**src/rtl/coin_pkg.sv**
```systemverilog
// Shared constants and helpers for the coin array.
// Default sprite/hitbox sizes and saturating score add.
package coin_pkg;

  localparam int COIN_W_D   = 16;
  localparam int COIN_H_D   = 28;
  localparam int PLAYER_W_D = 16;
  localparam int PLAYER_H_D = 32;

  function automatic logic [7:0] sat_add8(
    input logic [7:0] a,
    input logic [7:0] b
  );
    logic [8:0] s;
    s = {1'b0, a} + {1'b0, b};
    return s[8] ? 8'hFF : s[7:0];
  endfunction

endpackage

```
**src/rtl/coin_slot.sv**
```systemverilog
// One coin slot: alive flag, animation, respawn timer,
// player overlap test and pixel hit/offset.
module coin_slot
  import coin_pkg::*;
#(
  parameter int N_FRAMES      = 3,
  parameter int FRAME_HOLD    = 4,
  parameter int RESPAWN_TICKS = 0,
  parameter int CX            = 400,
  parameter int COIN_Y        = 300,
  parameter int COIN_W        = COIN_W_D,
  parameter int COIN_H        = COIN_H_D,
  parameter int PLAYER_W      = PLAYER_W_D,
  parameter int PLAYER_H      = PLAYER_H_D,
  parameter int FW            = 2,
  parameter int SXW           = 4,
  parameter int SYW           = 5
) (
  input  logic           i_clk,
  input  logic           i_rst,
  input  logic           i_tick,
  input  logic [9:0]     i_px,
  input  logic [9:0]     i_py,
  input  logic [10:0]    i_wx,
  input  logic [10:0]    i_wy,
  output logic           o_alive,
  output logic [FW-1:0]  o_frame,
  output logic           o_eat,
  output logic           o_hit,
  output logic [SXW-1:0] o_sx,
  output logic [SYW-1:0] o_sy
);

  localparam logic [10:0]   L_CX   = 11'(CX);
  localparam logic [10:0]   L_CXE  = 11'(CX + COIN_W - 1);
  localparam logic [10:0]   L_CY   = 11'(COIN_Y);
  localparam logic [10:0]   L_CYE  = 11'(COIN_Y + COIN_H - 1);
  localparam logic [7:0]    L_HMAX = 8'(FRAME_HOLD - 1);
  localparam logic [FW-1:0] L_FMAX = FW'(N_FRAMES - 1);
  localparam logic [15:0]   L_RMAX = 16'(RESPAWN_TICKS - 1);

  logic          r_alive;
  logic [FW-1:0] r_frame;
  logic [7:0]    r_hold;
  logic [15:0]   r_resp;

  logic [10:0] w_px;
  logic [10:0] w_py;
  logic        w_ov;

  assign w_px = {1'b0, i_px};
  assign w_py = {1'b0, i_py};

  assign w_ov = (L_CX < w_px + 11'(PLAYER_W))
             && (w_px < L_CX + 11'(COIN_W))
             && (L_CY < w_py + 11'(PLAYER_H))
             && (w_py < L_CY + 11'(COIN_H));

  assign o_eat   = i_tick & r_alive & w_ov;
  assign o_alive = r_alive;
  assign o_frame = r_frame;

  assign o_hit = r_alive
              && (i_wx >= L_CX) && (i_wx <= L_CXE)
              && (i_wy >= L_CY) && (i_wy <= L_CYE);
  assign o_sx  = o_hit ? SXW'(i_wx - L_CX) : '0;
  assign o_sy  = o_hit ? SYW'(i_wy - L_CY) : '0;

  // Slot state: eat, animate or count down to respawn on tick.
  always_ff @(posedge i_clk) begin
    if (i_rst) begin
      r_alive <= 1'b1;
      r_frame <= '0;
      r_hold  <= '0;
      r_resp  <= '0;
    end else if (i_tick) begin
      if (r_alive) begin
        if (w_ov) begin
          r_alive <= 1'b0;
          r_frame <= '0;
          r_hold  <= '0;
          r_resp  <= '0;
        end else if (r_hold == L_HMAX) begin
          r_hold  <= '0;
          r_frame <= (r_frame == L_FMAX) ? '0 : r_frame + 1'b1;
        end else begin
          r_hold <= r_hold + 8'd1;
        end
      end else if (RESPAWN_TICKS != 0) begin
        if (r_resp == L_RMAX) begin
          r_alive <= 1'b1;
          r_resp  <= '0;
        end else begin
          r_resp <= r_resp + 16'd1;
        end
      end
    end
  end

endmodule

```
**src/rtl/coin_array.sv**
```systemverilog
// Row of collectible spinning coins: frame tick, scoring,
// and lowest-index-wins pixel selection for the renderer.
module coin_array
  import coin_pkg::*;
#(
  parameter int N_COINS       = 4,
  parameter int N_FRAMES      = 3,
  parameter int FRAME_HOLD    = 4,
  parameter int RESPAWN_TICKS = 0,
  parameter int COIN_X_BASE   = 400,
  parameter int COIN_SPACING  = 40,
  parameter int COIN_Y        = 300,
  parameter int COIN_W        = COIN_W_D,
  parameter int COIN_H        = COIN_H_D,
  parameter int PLAYER_W      = PLAYER_W_D,
  parameter int PLAYER_H      = PLAYER_H_D,
  localparam int SW  = (N_COINS > 1) ? $clog2(N_COINS) : 1,
  localparam int FW  = $clog2(N_FRAMES),
  localparam int SXW = $clog2(COIN_W),
  localparam int SYW = $clog2(COIN_H)
) (
  input  logic               Clk,
  input  logic               Reset,
  input  logic               frame_clk,
  input  logic [9:0]         DrawX,
  input  logic [9:0]         DrawY,
  input  logic [9:0]         process,
  input  logic [9:0]         player_x,
  input  logic [9:0]         player_y,
  output logic               coin_on,
  output logic [SW-1:0]      coin_sel,
  output logic [FW-1:0]      coin_frame,
  output logic [SXW-1:0]     sprite_x,
  output logic [SYW-1:0]     sprite_y,
  output logic [N_COINS-1:0] alive_mask,
  output logic               eat_pulse,
  output logic [7:0]         score
);

  logic        r_fc;
  logic        r_fc_q;
  logic        r_eat_pulse;
  logic [7:0]  r_score;

  logic               w_tick;
  logic [10:0]        w_wx;
  logic [10:0]        w_wy;
  logic [7:0]         w_cnt;
  logic [N_COINS-1:0] w_alive;
  logic [N_COINS-1:0] w_eat;
  logic [N_COINS-1:0] w_hit;
  logic [FW-1:0]      w_frame [N_COINS];
  logic [SXW-1:0]     w_sx    [N_COINS];
  logic [SYW-1:0]     w_sy    [N_COINS];

  assign w_tick = r_fc & ~r_fc_q;
  assign w_wx   = {1'b0, DrawX} + {1'b0, process};
  assign w_wy   = {1'b0, DrawY};

  for (genvar g = 0; g < N_COINS; g++) begin : g_slot
    coin_slot #(
      .N_FRAMES      (N_FRAMES),
      .FRAME_HOLD    (FRAME_HOLD),
      .RESPAWN_TICKS (RESPAWN_TICKS),
      .CX            (COIN_X_BASE + g * COIN_SPACING),
      .COIN_Y        (COIN_Y),
      .COIN_W        (COIN_W),
      .COIN_H        (COIN_H),
      .PLAYER_W      (PLAYER_W),
      .PLAYER_H      (PLAYER_H),
      .FW            (FW),
      .SXW           (SXW),
      .SYW           (SYW)
    ) u_slot (
      .i_clk   (Clk),
      .i_rst   (Reset),
      .i_tick  (w_tick),
      .i_px    (player_x),
      .i_py    (player_y),
      .i_wx    (w_wx),
      .i_wy    (w_wy),
      .o_alive (w_alive[g]),
      .o_frame (w_frame[g]),
      .o_eat   (w_eat[g]),
      .o_hit   (w_hit[g]),
      .o_sx    (w_sx[g]),
      .o_sy    (w_sy[g])
    );
  end

  // Number of slots eaten on the current tick.
  always_comb begin
    w_cnt = '0;
    for (int i = 0; i < N_COINS; i++) begin
      w_cnt = w_cnt + 8'(w_eat[i]);
    end
  end

  // Frame strobe edge detect, score and eat pulse.
  always_ff @(posedge Clk) begin
    if (Reset) begin
      r_fc        <= 1'b0;
      r_fc_q      <= 1'b0;
      r_eat_pulse <= 1'b0;
      r_score     <= '0;
    end else begin
      r_fc        <= frame_clk;
      r_fc_q      <= r_fc;
      r_eat_pulse <= |w_eat;
      if (|w_eat) begin
        r_score <= sat_add8(r_score, w_cnt);
      end
    end
  end

  // Pixel mux: scan downward so the lowest live index wins.
  always_comb begin
    coin_on    = 1'b0;
    coin_sel   = '0;
    coin_frame = '0;
    sprite_x   = '0;
    sprite_y   = '0;
    for (int i = N_COINS - 1; i >= 0; i--) begin
      if (w_hit[i]) begin
        coin_on    = 1'b1;
        coin_sel   = SW'(i);
        coin_frame = w_frame[i];
        sprite_x   = w_sx[i];
        sprite_y   = w_sy[i];
      end
    end
  end

  assign alive_mask = w_alive;
  assign eat_pulse  = r_eat_pulse;
  assign score      = r_score;

endmodule

```
**config.mk**
```make
export PLATFORM = ihp-sg13g2
export DESIGN_NAME = coin_array
export DESIGN_NICKNAME = d
export VERILOG_FILES = /design/src/rtl/coin_pkg.sv /design/src/rtl/coin_slot.sv /design/src/rtl/coin_array.sv
export SDC_FILE = /design/constraint.sdc
export NUM_CORES = 1
export LEC_CHECK = 0
export BUFFER_PORTS_ARGS = -buffer_cell sg13g2_buf_2
export CORE_UTILIZATION = 40
export CTS_BUF_LIST = sg13g2_buf_4 sg13g2_buf_8
export CTS_CLUSTER_SIZE = 6
export DETAILED_ROUTE_END_ITERATION = 7
export GPL_ROUTABILITY_DRIVEN = 0
export PLACE_DENSITY = 0.59
export SYNTH_ARGS = -nofsm -noshare
export SYNTH_HDL_FRONTEND = slang
export SYNTH_SLANG_ARGS = --single-unit
```
**constraint.sdc**
```tcl
create_clock -name Clk -period 1.24 [get_ports Clk]
set_input_delay 0.062 -clock Clk [delete_from_list [all_inputs] [get_ports Clk]]
set_output_delay 0.062 -clock Clk [all_outputs]
set_load 0.01 [all_outputs]
```
; ---- Word-level counts from Yosys, hierarchy flattened
; Cells that the tools add are included.
[word_totals]
reg_bits = 55
latch_bits = 0
mem_bits_rw = 0
romBits = 0
out_inout_bits = 27
n_memories = 0
[classes]
n_addsub = 20
n_mul = 0
div = 0
order_cmp = 20
eq_ne = 8
n_shift = 0
muxes = 49
n_bitwise = 10
n_reduce_logical = 41
[op_table]
columns = operator, count
row1 = 8-bit 2-to-1 mux, 9
row2 = 9-bit by 11-bit less-than comparator with 1-bit output (first input constant), 4
row3 = 10-bit by 9-bit less-than comparator with 1-bit output (second input constant), 4
row4 = 2-bit 2-to-1 mux, 20
row5 = 11-bit by 9-bit >= comparator with 1-bit output (second input constant), 3
row6 = 11-bit by 9-bit <= comparator with 1-bit output (second input constant), 3
row7 = 8-bit by 1-bit adder with 8-bit output (second input constant), 4
row8 = 8-bit by 2-bit == test with 1-bit output (second input constant), 4
row9 = 1-bit logical AND, 28
row10 = 5-bit 2-to-1 mux, 4
row11 = 4-bit 2-to-1 mux, 4
row12 = 1-bit 2-to-1 mux, 12
row13 = 3-bit AND reduction, 4
row14 = 10-bit by 10-bit adder with 11-bit output, 1
row15 = 10-bit by 5-bit adder with 11-bit output (second input constant), 1
row16 = 10-bit by 6-bit adder with 11-bit output (second input constant), 1
row17 = 11-bit by 10-bit >= comparator with 1-bit output (second input constant), 1
row18 = 11-bit by 10-bit <= comparator with 1-bit output (second input constant), 1
row19 = 10-bit by 11-bit less-than comparator with 1-bit output (first input constant), 1
row20 = 10-bit by 9-bit >= comparator with 1-bit output (second input constant), 1
row21 = 10-bit by 9-bit <= comparator with 1-bit output (second input constant), 1
row22 = 10-bit less-than comparator (second input constant), 1
row23 = 8-bit by 4-bit adder with 9-bit output, 1
row24 = 1-bit AND, 9
row25 = other kinds (12), 26

; ---- Logic depth before layout (Yosys ltp)
; Gate-level depths: netlist of run 1.
[depth]
ltp_word = 11
depth_mapped = 12

; ---- Modules after synthesis
; From an unflattened synthesis of run 1, not the netlist that was laid out.
[hier_totals]
hier_cells = 621
area_unflattened_um2 = 8198.7
[modules_own_cells]
columns = module, instances, cells_per_inst, area_each_um2, seq_area_each_um2
row1 = coin_array, 1, 203, 2409.0, 538.9
row2 = coin_slot (g_slot[3].u_slot), 1, 118, 1598.5, 538.9
row3 = coin_slot (g_slot[1].u_slot), 1, 98, 1440.6, 538.9
row4 = coin_slot (g_slot[2].u_slot), 1, 101, 1389.8, 538.9
row5 = coin_slot (g_slot[0].u_slot), 1, 101, 1360.8, 538.9

; ---- Worst setup path after synthesis of run 1
; Ideal clock, no wire load.
[synth_path]
kind = reg-to-reg
from = register r_fc
to = register g_slot[1].u_slot.r_hold[7]
setup_time_ns = 0.124
arrival_ns = 1.238
required_ns = 1.116
slack_ns = -0.122
path_stages_with_launch = 12
n_path_buf = 2
cell_sequence = dfrbpq_1 nor2b_1 buf_4 inv_1 nor2_1 and3_1 buf_2 nand3_1 nor2_1 nand3_1 xor2_1 nor2_1
[synth_via]
elab_chain_cells = 2
[synth_lines]
columns = element, line
row1 = "start, declared", coin_array.sv:40  ; logic r_fc;
row2 = "start signal, assigned", coin_array.sv:107  ; r_fc <= frame_clk;
row3 = 1-bit AND, coin_array.sv:56  ; assign w_tick = r_fc & ~r_fc_q;
row4 = 2-bit AND reduction (no source line), n/a
row5 = "end signal, assigned", coin_slot.sv:87  ; r_hold <= r_hold + 8'd1;
row6 = "end, declared", coin_slot.sv:44  ; logic [7:0] r_hold;
; Every way passes these cells.
; A chain may end at the register's enable or synchronous reset.

; ---- Worst setup path in the final report of run 1
[layout_path]
from = input DrawX[1]
to = output sprite_x[2]
[layout_via]
elab_chain_cells = 10
[layout_lines]
columns = element, line
row1 = "start, declared", coin_array.sv:25  ; input logic [9:0] DrawX,
row2 = 10-bit by 10-bit adder with 11-bit output (*), coin_array.sv:57  ; assign w_wx = {1'b0, DrawX} + {1'b0, process};
row3 = 11-bit by 10-bit >= comparator with 1-bit output, coin_slot.sv:64  ; && (i_wx >= L_CX) && (i_wx <= L_CXE)
row4 = 1-bit logical AND (2 in series), coin_slot.sv:64
row5 = 1-bit logical AND (2 in series), coin_slot.sv:65  ; && (i_wy >= L_CY) && (i_wy <= L_CYE);
row6 = 4-bit 2-to-1 mux (3 in series), coin_array.sv:124  ; if (w_hit[i]) begin
row7 = 4-bit 2-to-1 mux (*), coin_array.sv:124
row8 = "end, declared", coin_array.sv:33  ; output logic [SXW-1:0] sprite_x,
; Every way passes the cells marked *; elsewhere a longest branch is shown, timed or not.

==> impl_metrics.csv, run 1 <==
group,metric,value,unit
final_layout,fin_nets,841,
global_route,grt_usage,0.0733,
power,ir_drop,7.96,mV
final_layout,syn2layout_area_growth,37.2,%
synth,synth_area_leaders,"dfrbpq_1, nor2_1, a21oi_1",
worst_setup_path,critPathLaunch,"DrawX[1]",
sta,finClkSkew,0.00444,ns
sta,rsz0062_at_grt,"true",
outcome,status,"complete, but fails checks",
synth,yosys.cell_count.top_type,"nor2_1",
routing,wire_per_inst,19.3,um
sta,fmaxAchievable,0.624,GHz
worst_setup_path,cp-start-kind,"input pin",
sta,finalSetupViolCount,31,
final_layout,design_area,9750,um^2
sta,fin_ws,-0.363,ns
synth,postSynthCellCount,509,
clocking,clock_latency,0.23,ns
routing,drt_iter0_drc,128,
worst_setup_path,r2r_slack,-0.11,ns
sta,tightest_slew,0.270,ns
clocking,cts_sinks,55,
synth,ys_ff_latch,55,
clocking,cts_tree,"built",
placed_design,placed_area,8950,um^2
worst_setup_path,arrival,1.54,ns
placed_design,dp_cells,746,
power,p_per_area,370,nW/um^2
power,leakage,506,nW
global_route,grt.overflow.total,0,
global_route,grt_pass1_vias,4195,
sta,min_period,1.60,ns
outcome,violations,"setup timing",
synth,yosys.area.top_type_share,0.379,
clocking,clkTransAtPathRegs,0.05,ns
routing,vias,4171,
synth,avgSynthCellArea,14.0,um^2
global_route,antenna_found_initial,0,
synth,syn_area,7110,um^2
worst_setup_path,r2r-start,"r_fc$_SDFF_PP0_",
worst_setup_path,critical_path.cell_chain,"buf_16 > a22oi_1 > or4_1 > buf_2 > a21oi_2 > a21o_2 > a221oi_1 > o21ai_1 > nand2_2 > o21ai_1 > buf_4 > a21oi_2 > buf_2",
clocking,cts_buffer_depth,2,
worst_setup_path,cp_slowest_stage_delay,0.26,ns
sta,drv_fanout,0,
worst_setup_path,cp_max_fo,7,
routing,first_pass_iters,4,
synth,synth_top_cell_by_area,"dfrbpq_1",
global_route,grt_pass1_wl,24.9,mm
synth,seq_area_frac_synth,0.379,
placed_design,hpwlAfterDp,12.1,mm
synth,synthDistinctLibCells,37,
job,cap_violations,0,
synth,synth-main-ff-cell,"dfrbpq_1",
clocking,h-tree-depth,3,
min_path,hold_start,"r_fc$_SDFF_PP0_",
routing,routed_wirelength,15.2,mm
sta,drv_slew,0,
die,die_y,168,um
sta,relSlewSlack,0.892,
worst_setup_path,cpMaxStageDelayCell,"or4_1",
die,die-area,28300,um^2
die,die_w,168,um
worst_setup_path,critPathRequiredTime,1.18,ns
routing,via_per_inst,5.30,
worst_setup_path,critPathKind,"input pin to primary output",
die,initial_core_util,0.416,
final_layout,instances_no_fill,787,
die,io_pins,80,
die,n_tap_cell,0,
sta,finalHoldViolCount,0,
worst_setup_path,end_kind,"primary output",
sta,period_share,1.29,
die,rows,34,
min_path,hold_path.class,"flop to flop",
routing,ant_nets,0,
clocking,cts-buffers-inserted,9,
die,core,17100,um^2
global_route,grt_max_degree,9,
final_layout,diodes,0,
synth,ys_top_cells_by_count,"nor2_1, dfrbpq_1, nand2_1",
clocking,cts_root_buffer,"buf_4",
synth,yosys_warnings,1,
placed_design,port_buffers,79,
final_layout,drive_above_1_share,0.227,
routing,drc,0,
-- worst max-delay path, delay by kind of cell --
family / cells / cell delay (ns)
AOI/OAI and AO/OA: 7 / 0.72
buffers and inverters: 4 / 0.41
and+or+nand+nor: 2 / 0.35
-- layer usage --
| metal | GRT usage | share of wire | wire length [um] | vias to the layer above |
|---|---|---|---|---|
| Metal5 | 0 | 0 | 0 | - |
| Metal4 | 0.00177 | 0.024 | 367 | 0 |
| Metal3 | 0.106 | 0.41 | 6170 | 72 |
| Metal2 | 0.197 | 0.57 | 8660 | 1821 |
| Metal1 | - | - | - | 2278 |
-- area by class of cell --
class                      count  area (um^2)
clock buffer                   9          131
clock inverter                 1         5.44
fill                         975         7340
inverter                      32          180
multi-input combinational    391         4140
sequential                    55         2700
tie                           55          399
timing repair buffer         244         2200
-- layout by cell type (no fill, tap or decap), drive strengths merged, types with 18 or more instances in the layout --
| master | count |
|---|---|
| nand2 | 48 |
| dfrbpq | 55 |
| nor3 | 21 |
| nand3 | 18 |
| xnor2 | 23 |
| o21ai | 26 |
| nor2 | 69 |
| a21oi | 45 |
| xor2 | 19 |
| buf | 251 |
| nor2b | 18 |
| inv | 33 |
| tiehi | 55 |
-- where the power goes --
group          internal, mW  switching [mW]
clock                 0.271           0.368
combinational         0.280           0.289
sequential             2.39         0.00823
total                  2.94           0.665
-- final timing paths --
check	to	cells past startpoint
worst max register to register	g_slot[2].u_slot.r_hold[6]$_SDFFE_PP0P_	11
worst min register to register	r_fc_q$_SDFF_PP0_	1
worst min-delay path	r_fc_q$_SDFF_PP0_	1
worst max-delay path	sprite_x[2]	13
-- metrics by stage --
| stage | setup WS [ns] | utilization | power, mW | setup TNS [ns] | hold slack, ns |
|---|---|---|---|---|---|
| finish | -0.363 | 0.571 | 3.61 | -5.52 | 0.281 |
| global route | -0.493 | 0.571 | 3.76 | -10.00 | 0.299 |
| CTS | -0.330 | 0.559 | 3.61 | -5.14 | 0.286 |
| detailed placement | -0.346 | 0.524 | 2.92 | -9.66 | 0.210 |
| global placement | -0.295 | 0.524 | 2.91 | -7.38 | 0.219 |
| floorplan | -0.0954 | - | 2.72 | -1.12 | 0.152 |
-- repair_timing --
| action | 4_1_cts | 5_1_grt |
|---|---|---|
| resized for setup | 45 | 28 |
| hold endpoints to repair | 3 | 0 |
| setup endpoints to repair | 43 | 50 |
| hold buffers | 2 | 0 |
| pin swaps | 40 | 30 |
| setup buffers | 22 | 19 |
-- registers in the layout, summed over array words and instances (netlist names) --
register	count
eat_pulse	1
g_slot.u_slot.o_alive	4
g_slot.u_slot.o_frame	8
g_slot.u_slot.r_hold	32
r_fc	1
r_fc_q	1
score	8
-- cell families after synthesis --
family	Yosys count	share of synthesized area
XOR/XNOR	42	0.0858
multiplexers	7	0.0181
flip-flops	55	0.379
AND/OR/NAND/NOR	241	0.302
AO/OA/AOI/OAI	101	0.146
buffers and inverters	62	0.0679
other	1	0.00102
No activity file was read; power rests on OpenSTA's default activity.
==> inputs of run 2 (changes only) <==
- GPL_TIMING_DRIVEN: default -> 0
==> run 2 against run 1 <==
The flow still finishes with violations (setup timing). Worst setup slack worse by 0.013 ns. Global-route usage down 0.16 points. Hold slack worse by 0.19 ns. Critical path depth unchanged. Sequential cell count unchanged. Core utilization down 1.1 points. Clock power up 0.8%. Count of clock-buffer cells in the layout unchanged. Fmax down 0.79%. Non-clock buffer count down 61. First-iteration DRC count up 99%. Critical path type unchanged. Largest power group unchanged.
==> impl_metrics.csv, run 2 (same netlist as run 1, synthesis figures left out) <==
group,metric,value,unit
outcome,status,"complete, but fails checks",
outcome,violations,"setup timing",
die,die_y,168,um
final_layout,diodes,0,
die,core,17100,um^2
sta,min_period,1.62,ns
power,pwr-share-clk,0.180,
sta,drv_fanout,0,
final_layout,fin_nets,780,
min_path,hold_path.class,"input pin to flop",
routing,drt_iter0_drc,255,
routing,routed_wirelength,15.1,mm
power,ir_drop,4.56,mV
job,cap_violations,0,
worst_setup_path,r2r_slack,-0.16,ns
power,total_power,3.58,mW
final_layout,layout_common_cells,"buf_2, buf_1, nor2_1, dfrbpq_1, tiehi",
sta,fmaxAchievable,0.619,GHz
global_route,grt.overflow.total,0,
global_route,grt_pass1_vias,3904,
worst_setup_path,cpMaxStageDelayCell,"or4_1",
die,die_w,168,um
power,combPwrFrac,0.150,
routing,drc,0,
min_path,hold_start,"Reset",
clocking,cts-buffers-inserted,9,
clocking,cts_sinks,55,
global_route,grt_max_degree,9,
sta,period_share,1.30,
sta,setup_tns,-7.28,ns
final_layout,drive_above_1_share,0.260,
final_layout,design_area,9560,um^2
placed_design,post-place-ws,-0.632,ns
power,leakage,521,nW
die,initial_core_util,0.416,
worst_setup_path,cp-start-kind,"input pin",
power,switching_share,0.184,
routing,first_pass_iters,4,
worst_setup_path,arrival,1.55,ns
final_layout,layout_commonest_cell,"buf_2",
routing,vias,4019,
placed_design,placed_area,8260,um^2
die,io_pins,80,
worst_setup_path,critPathKind,"input pin to primary output",
sta,relSlewSlack,0.897,
routing,ant_nets,0,
worst_setup_path,cp_max_fo,8,
global_route,grt_usage,0.0717,
worst_setup_path,end_kind,"primary output",
placed_design,port_buffers,70,
clocking,h-tree-depth,3,
sta,fin_ws,-0.376,ns
worst_setup_path,cp_slowest_stage_delay,0.25,ns
min_path,worstHoldEndpoint,"g_slot[0].u_slot.o_alive$_SDFFE_PP1P_",
sta,drv_slew,0,
sta,finClkSkew,0.00710,ns
global_route,antenna_found_initial,0,
routing,wire_per_inst,20.8,um
die,n_tap_cell,0,
die,die-area,28300,um^2
final_layout,largest_register_ffs,32,
sta,rsz0062_at_grt,"true",
placed_design,hpwlAfterDp,11.2,mm
power,p_int,2.92,mW
worst_setup_path,r2r-start,"r_fc$_SDFF_PP0_",
clocking,clock_latency,0.23,ns
die,rows,34,
sta,whs,0.0958,ns
worst_setup_path,critical_path.cell_chain,"buf_8 > nor2_1 > or4_1 > nand3_1 > buf_8 > a21o_2 > a221oi_1 > o21ai_1 > nand2_2 > o21ai_1 > buf_4 > a22oi_1 > buf_2",
worst_setup_path,critPathRequiredTime,1.18,ns
clocking,cts_root_buffer,"buf_4",
power,p_per_area,374,nW/um^2
sta,tightest_slew,0.258,ns
worst_setup_path,reg2reg_to,"score[2]$_SDFFE_PP0P_",
sta,finalSetupViolCount,44,
clocking,cts_tree,"built",
global_route,grt_pass1_wl,24.0,mm
clocking,clkTransAtPathRegs,0.05,ns
power,netSwitchingPower,0.659,mW
routing,via_per_inst,5.54,
worst_setup_path,rr_worst_depth,13,
final_layout,syn2layout_area_growth,34.5,%
final_layout,regMostFlops,"g_slot.u_slot.r_hold",
min_path,holdPathStages,2,
clocking,cts_buffer_depth,2,
power,p_seq_frac,0.671,
sta,finalHoldViolCount,0,
## run 2: cell types whose count changed in the layout (fill, tap and decap cells not counted), moves of 4 or more
| cell | change |
|---|---|
| a21oi_1 | -4 |
| buf_8 | +11 |
| buf_2 | -13 |
| nor2_2 | +4 |
| buf_1 | -57 |
| a21oi_2 | +4 |
| nor2_1 | -4 |
## run 2: worst max-delay path by stage
stage	from	to	cells after the start
4_1_cts	DrawX[1]	sprite_y[4]	14
2_1_floorplan	DrawX[3]	sprite_y[4]	12
3_3_place_gp	process[1]	sprite_x[1]	14
6_report	DrawX[3]	sprite_y[4]	13
3_5_place_dp	process[1]	sprite_y[4]	15
5_1_grt	process[1]	sprite_y[4]	13
## run 2: metal layers
layer | vias to the layer above | global-route usage | wire (um)
Metal3 | 94 | 0.106 | 6190
Metal2 | 1770 | 0.191 | 8360
Metal1 | 2152 | - | -
Metal4 | 3 | 0 | 526
Metal5 | - | 0 | 23
## run 2: cell type report
| type | instances | area (um^2) |
|---|---|---|
| sequential | 55 | 2690 |
| inverter | 32 | 185 |
| multi-input combinational | 391 | 4190 |
| clock inverter | 1 | 5.44 |
| fill | 995 | 7530 |
| timing repair buffer | 161 | 1710 |
| tie | 55 | 399 |
| clock buffer | 9 | 131 |
| buffer | 22 | 247 |
## run 2: repair_timing
item | CTS | global route
endpoints found under the setup margin | 58 | 56
endpoints found under the hold margin | 1 | 0
gates resized for setup | 58 | 51
setup buffers | 74 | 22
pin swaps | 49 | 38
hold buffers | 1 | 0
## run 2: worst max-delay path, delay by kind of cell
kind                   cells  cell delay [ns]
AO/OA/AOI/OAI              5             0.62
buffers and inverters      4             0.40
AND/OR/NAND/NOR            4             0.46
## run 2: power by group through the flow
stage / sequential, mW / clock (mW) / combinational [mW]
6_report: 2.40 / 0.643 / 0.536
5_1_grt: 2.39 / 0.743 / 0.587
4_1_cts: 2.40 / 0.671 / 0.494
3_5_place_dp: 2.43 / 0 / 0.422
3_3_place_gp: 2.43 / 0 / 0.406
2_1_floorplan: 2.43 / 0 / 0.292
## run 2: per-stage QoR
| stage | instances | util |
|---|---|---|
| 3_5_place_dp | 643 | 0.483 |
| 6_report | 726 | 0.560 |
| 3_3_place_gp | 633 | 0.479 |
| 2_1_floorplan | 563 | - |
| 4_1_cts | 718 | 0.539 |
| 5_1_grt | 726 | 0.560 |
==> inputs of run 3 (changes only) <==
--- a/config.mk
+++ b/config.mk
@@ -8,3 +8,3 @@
 export BUFFER_PORTS_ARGS = -buffer_cell sg13g2_buf_2
-export CORE_UTILIZATION = 40
+export CORE_UTILIZATION = 30
 export CTS_BUF_LIST = sg13g2_buf_4 sg13g2_buf_8
@@ -14,3 +14,3 @@
 export GPL_TIMING_DRIVEN = 0
-export PLACE_DENSITY = 0.59
+export PLACE_DENSITY = 0.46
 export SYNTH_ARGS = -nofsm -noshare
==> constraint.sdc (replaced) <==
create_clock -name Clk -period 1.24 [get_ports Clk]
set_input_delay 0.186 -clock Clk [delete_from_list [all_inputs] [get_ports Clk]]
set_output_delay 0.186 -clock Clk [all_outputs]
set_load 0.01 [all_outputs]
==> run 3 against run 2 <==
The flow still finishes with violations (setup timing). Non-clock buffer count up 18. Die area is 26% higher. Combinational power up 9.3%. Design area up 5.1%. Cell count up 2.5%. Worst setup slack worse by 0.25 ns. Sequential cell count did not move. Critical path type unchanged. Critical endpoint unchanged.
==> impl_metrics.csv, run 3 (same netlist as run 1, synthesis figures left out) <==
group,metric,value,unit
worst_setup_path,r2r_slack,-0.13,ns
die,die_y,189,um
clocking,cts_sinks,55,
outcome,status,"complete, but fails checks",
final_layout,fin_nets,798,
job,cap_violations,0,
final_layout,regMostFlops,"g_slot.u_slot.r_hold",
worst_setup_path,cpMaxStageDelayCell,"nor4_2",
power,p_per_area,394,nW/um^2
die,die_w,189,um
routing,via_per_inst,5.30,
worst_setup_path,arrival,1.68,ns
routing,first_pass_iters,4,
global_route,grt_max_degree,9,
placed_design,hpwlAfterDp,11.7,mm
die,core,23200,um^2
sta,tightest_slew,0.256,ns
clocking,clock_latency,0.18,ns
sta,finalHoldViolCount,0,
sta,drv_slew,0,
sta,rsz0062_at_grt,"true",
power,netSwitchingPower,0.719,mW
worst_setup_path,rr_worst_depth,10,
global_route,grt.overflow.total,0,
final_layout,design_area,10100,um^2
min_path,worstHoldEndpoint,"r_fc$_SDFF_PP0_",
min_path,hold_start,"frame_clk",
routing,vias,3941,
worst_setup_path,cp_max_fo,8,
clocking,clkTransAtPathRegs,0.03,ns
worst_setup_path,critPathMostFrequentCell,"a21oi_2",
placed_design,placed_area,8280,um^2
power,ir_drop,5.73,mV
min_path,holdPathStages,2,
worst_setup_path,reg2reg_to,"score[1]$_SDFFE_PP0P_",
sta,setup_tns,-9.98,ns
placed_design,port_buffers,70,
die,rows,40,
min_path,hold_path.class,"input pin to flop",
clocking,cts_root_buffer,"buf_8",
die,initial_core_util,0.306,
sta,fmaxAchievable,0.535,GHz
sta,fin_ws,-0.629,ns
final_layout,layout_commonest_cell,"buf_1",
worst_setup_path,r2r-start,"r_fc$_SDFF_PP0_",
routing,routed_wirelength,15.7,mm
clocking,cts-buffers-inserted,9,
final_layout,final_util,0.433,
worst_setup_path,critPathRequiredTime,1.05,ns
power,switching_share,0.182,
sta,period_share,1.51,
sta,relSlewSlack,0.898,
final_layout,syn2layout_area_growth,41.4,%
power,combPwrFrac,0.148,
final_layout,drive_above_1_share,0.272,
outcome,violations,"setup timing",
global_route,grt_usage,0.0580,
power,p_seq_frac,0.609,
worst_setup_path,end_kind,"primary output",
worst_setup_path,critical_path.cell_chain,"buf_16 > a21o_1 > a21oi_2 > nand3_1 > buf_8 > buf_2 > a21oi_2 > nand2b_2 > a21oi_2 > nor4_2 > o21ai_1 > buf_4 > buf_16 > a22oi_1 > buf_2",
final_layout,diodes,0,
die,n_tap_cell,0,
routing,drt_iter0_drc,157,
global_route,grt_pass1_wl,24.8,mm
sta,drv_fanout,0,
clocking,h-tree-depth,3,
worst_setup_path,critPathKind,"input pin to primary output",
sta,finalSetupViolCount,36,
clocking,cts_buffer_depth,2,
routing,wire_per_inst,21.2,um
power,p_int,3.24,mW
clocking,cts_tree,"built",
routing,ant_nets,0,
worst_setup_path,cp_slowest_stage_delay,0.17,ns
routing,drc,0,
final_layout,largest_register_ffs,32,
final_layout,layout_common_cells,"buf_1, buf_2, nor2_1, dfrbpq_1, tiehi",
worst_setup_path,cp-start-kind,"input pin",
die,io_pins,80,
sta,min_period,1.87,ns
power,leakage,874,nW
power,pwr-share-clk,0.243,
die,die-area,35700,um^2
global_route,grt_pass1_vias,3996,
global_route,antenna_found_initial,0,
sta,finClkSkew,0.00378,ns
[run 3: changes by cell type in the layout (fill, tap and decap cells not counted), sizes merged]
cell,before,now
dlygate4sd3,1,0
buf,191,210
[run 3: worst max-delay path by stage]
stage / startpoint / end / slack [ns] / cells after the start
after floorplan: process[1] / sprite_x[0] / -0.34 / 11
after global placement: DrawX[2] / coin_sel[1] / -0.70 / 12
after detailed placement: DrawX[2] / sprite_y[0] / -0.89 / 15
after CTS: DrawX[1] / sprite_y[4] / -0.66 / 15
after global routing: process[1] / sprite_y[4] / -0.73 / 14
final: DrawX[2] / sprite_y[4] / -0.63 / 15
[run 3: final cells by class]
type / instances / area, um^2
flip-flops and latches: 55 / 2690
clock inverters: 1 / 5.44
inverters: 32 / 183
multi-input cells: 391 / 4230
repair buffers: 178 / 2000
tie cells: 55 / 399
clock buffers: 9 / 212
fillers: 1497 / 13200
plain buffers: 23 / 325
[run 3: power groups by stage]
stage          Combinational, mW  Sequential [mW]  Clock, mW
6_report                   0.586             2.41      0.963
2_1_floorplan              0.293             2.43          0
4_1_cts                    0.513             2.41       1.01
3_5_place_dp               0.429             2.43          0
3_3_place_gp               0.416             2.43          0
5_1_grt                    0.642             2.41       1.07
[run 3: timing repair]
item | in CTS | in global routing
endpoints found under the setup margin | 58 | 63
setup buffers | 75 | 42
pin swaps | 50 | 59
gates resized for setup | 67 | 63
hold endpoints to repair | 0 | 0
hold buffers | 0 | 0
[run 3: critical path, delay by kind of cell]
| family | cells | cell delay [ns] |
|---|---|---|
| AO/OA/AOI/OAI | 6 | 0.54 |
| buffers and inverters | 6 | 0.53 |
| AND/OR/NAND/NOR | 3 | 0.41 |
[run 3: per-layer routing]
metal | vias up | routed length, um | track usage
Metal5 | - | 0 | 0
Metal4 | 0 | 308 | 0.00112
Metal3 | 54 | 6950 | 0.0937
Metal2 | 1703 | 8480 | 0.142
Metal1 | 2184 | - | -
[run 3: stage by stage]
step           instances  power, mW  hold slack, ns  setup slack [ns]
4_1_cts              716       3.93           0.142            -0.663
5_1_grt              744       4.12           0.140            -0.728
2_1_floorplan        563       2.72           0.255            -0.344
6_report             744       3.96           0.156            -0.629
3_3_place_gp         633       2.85           0.267            -0.704
3_5_place_dp         643       2.86           0.272            -0.885
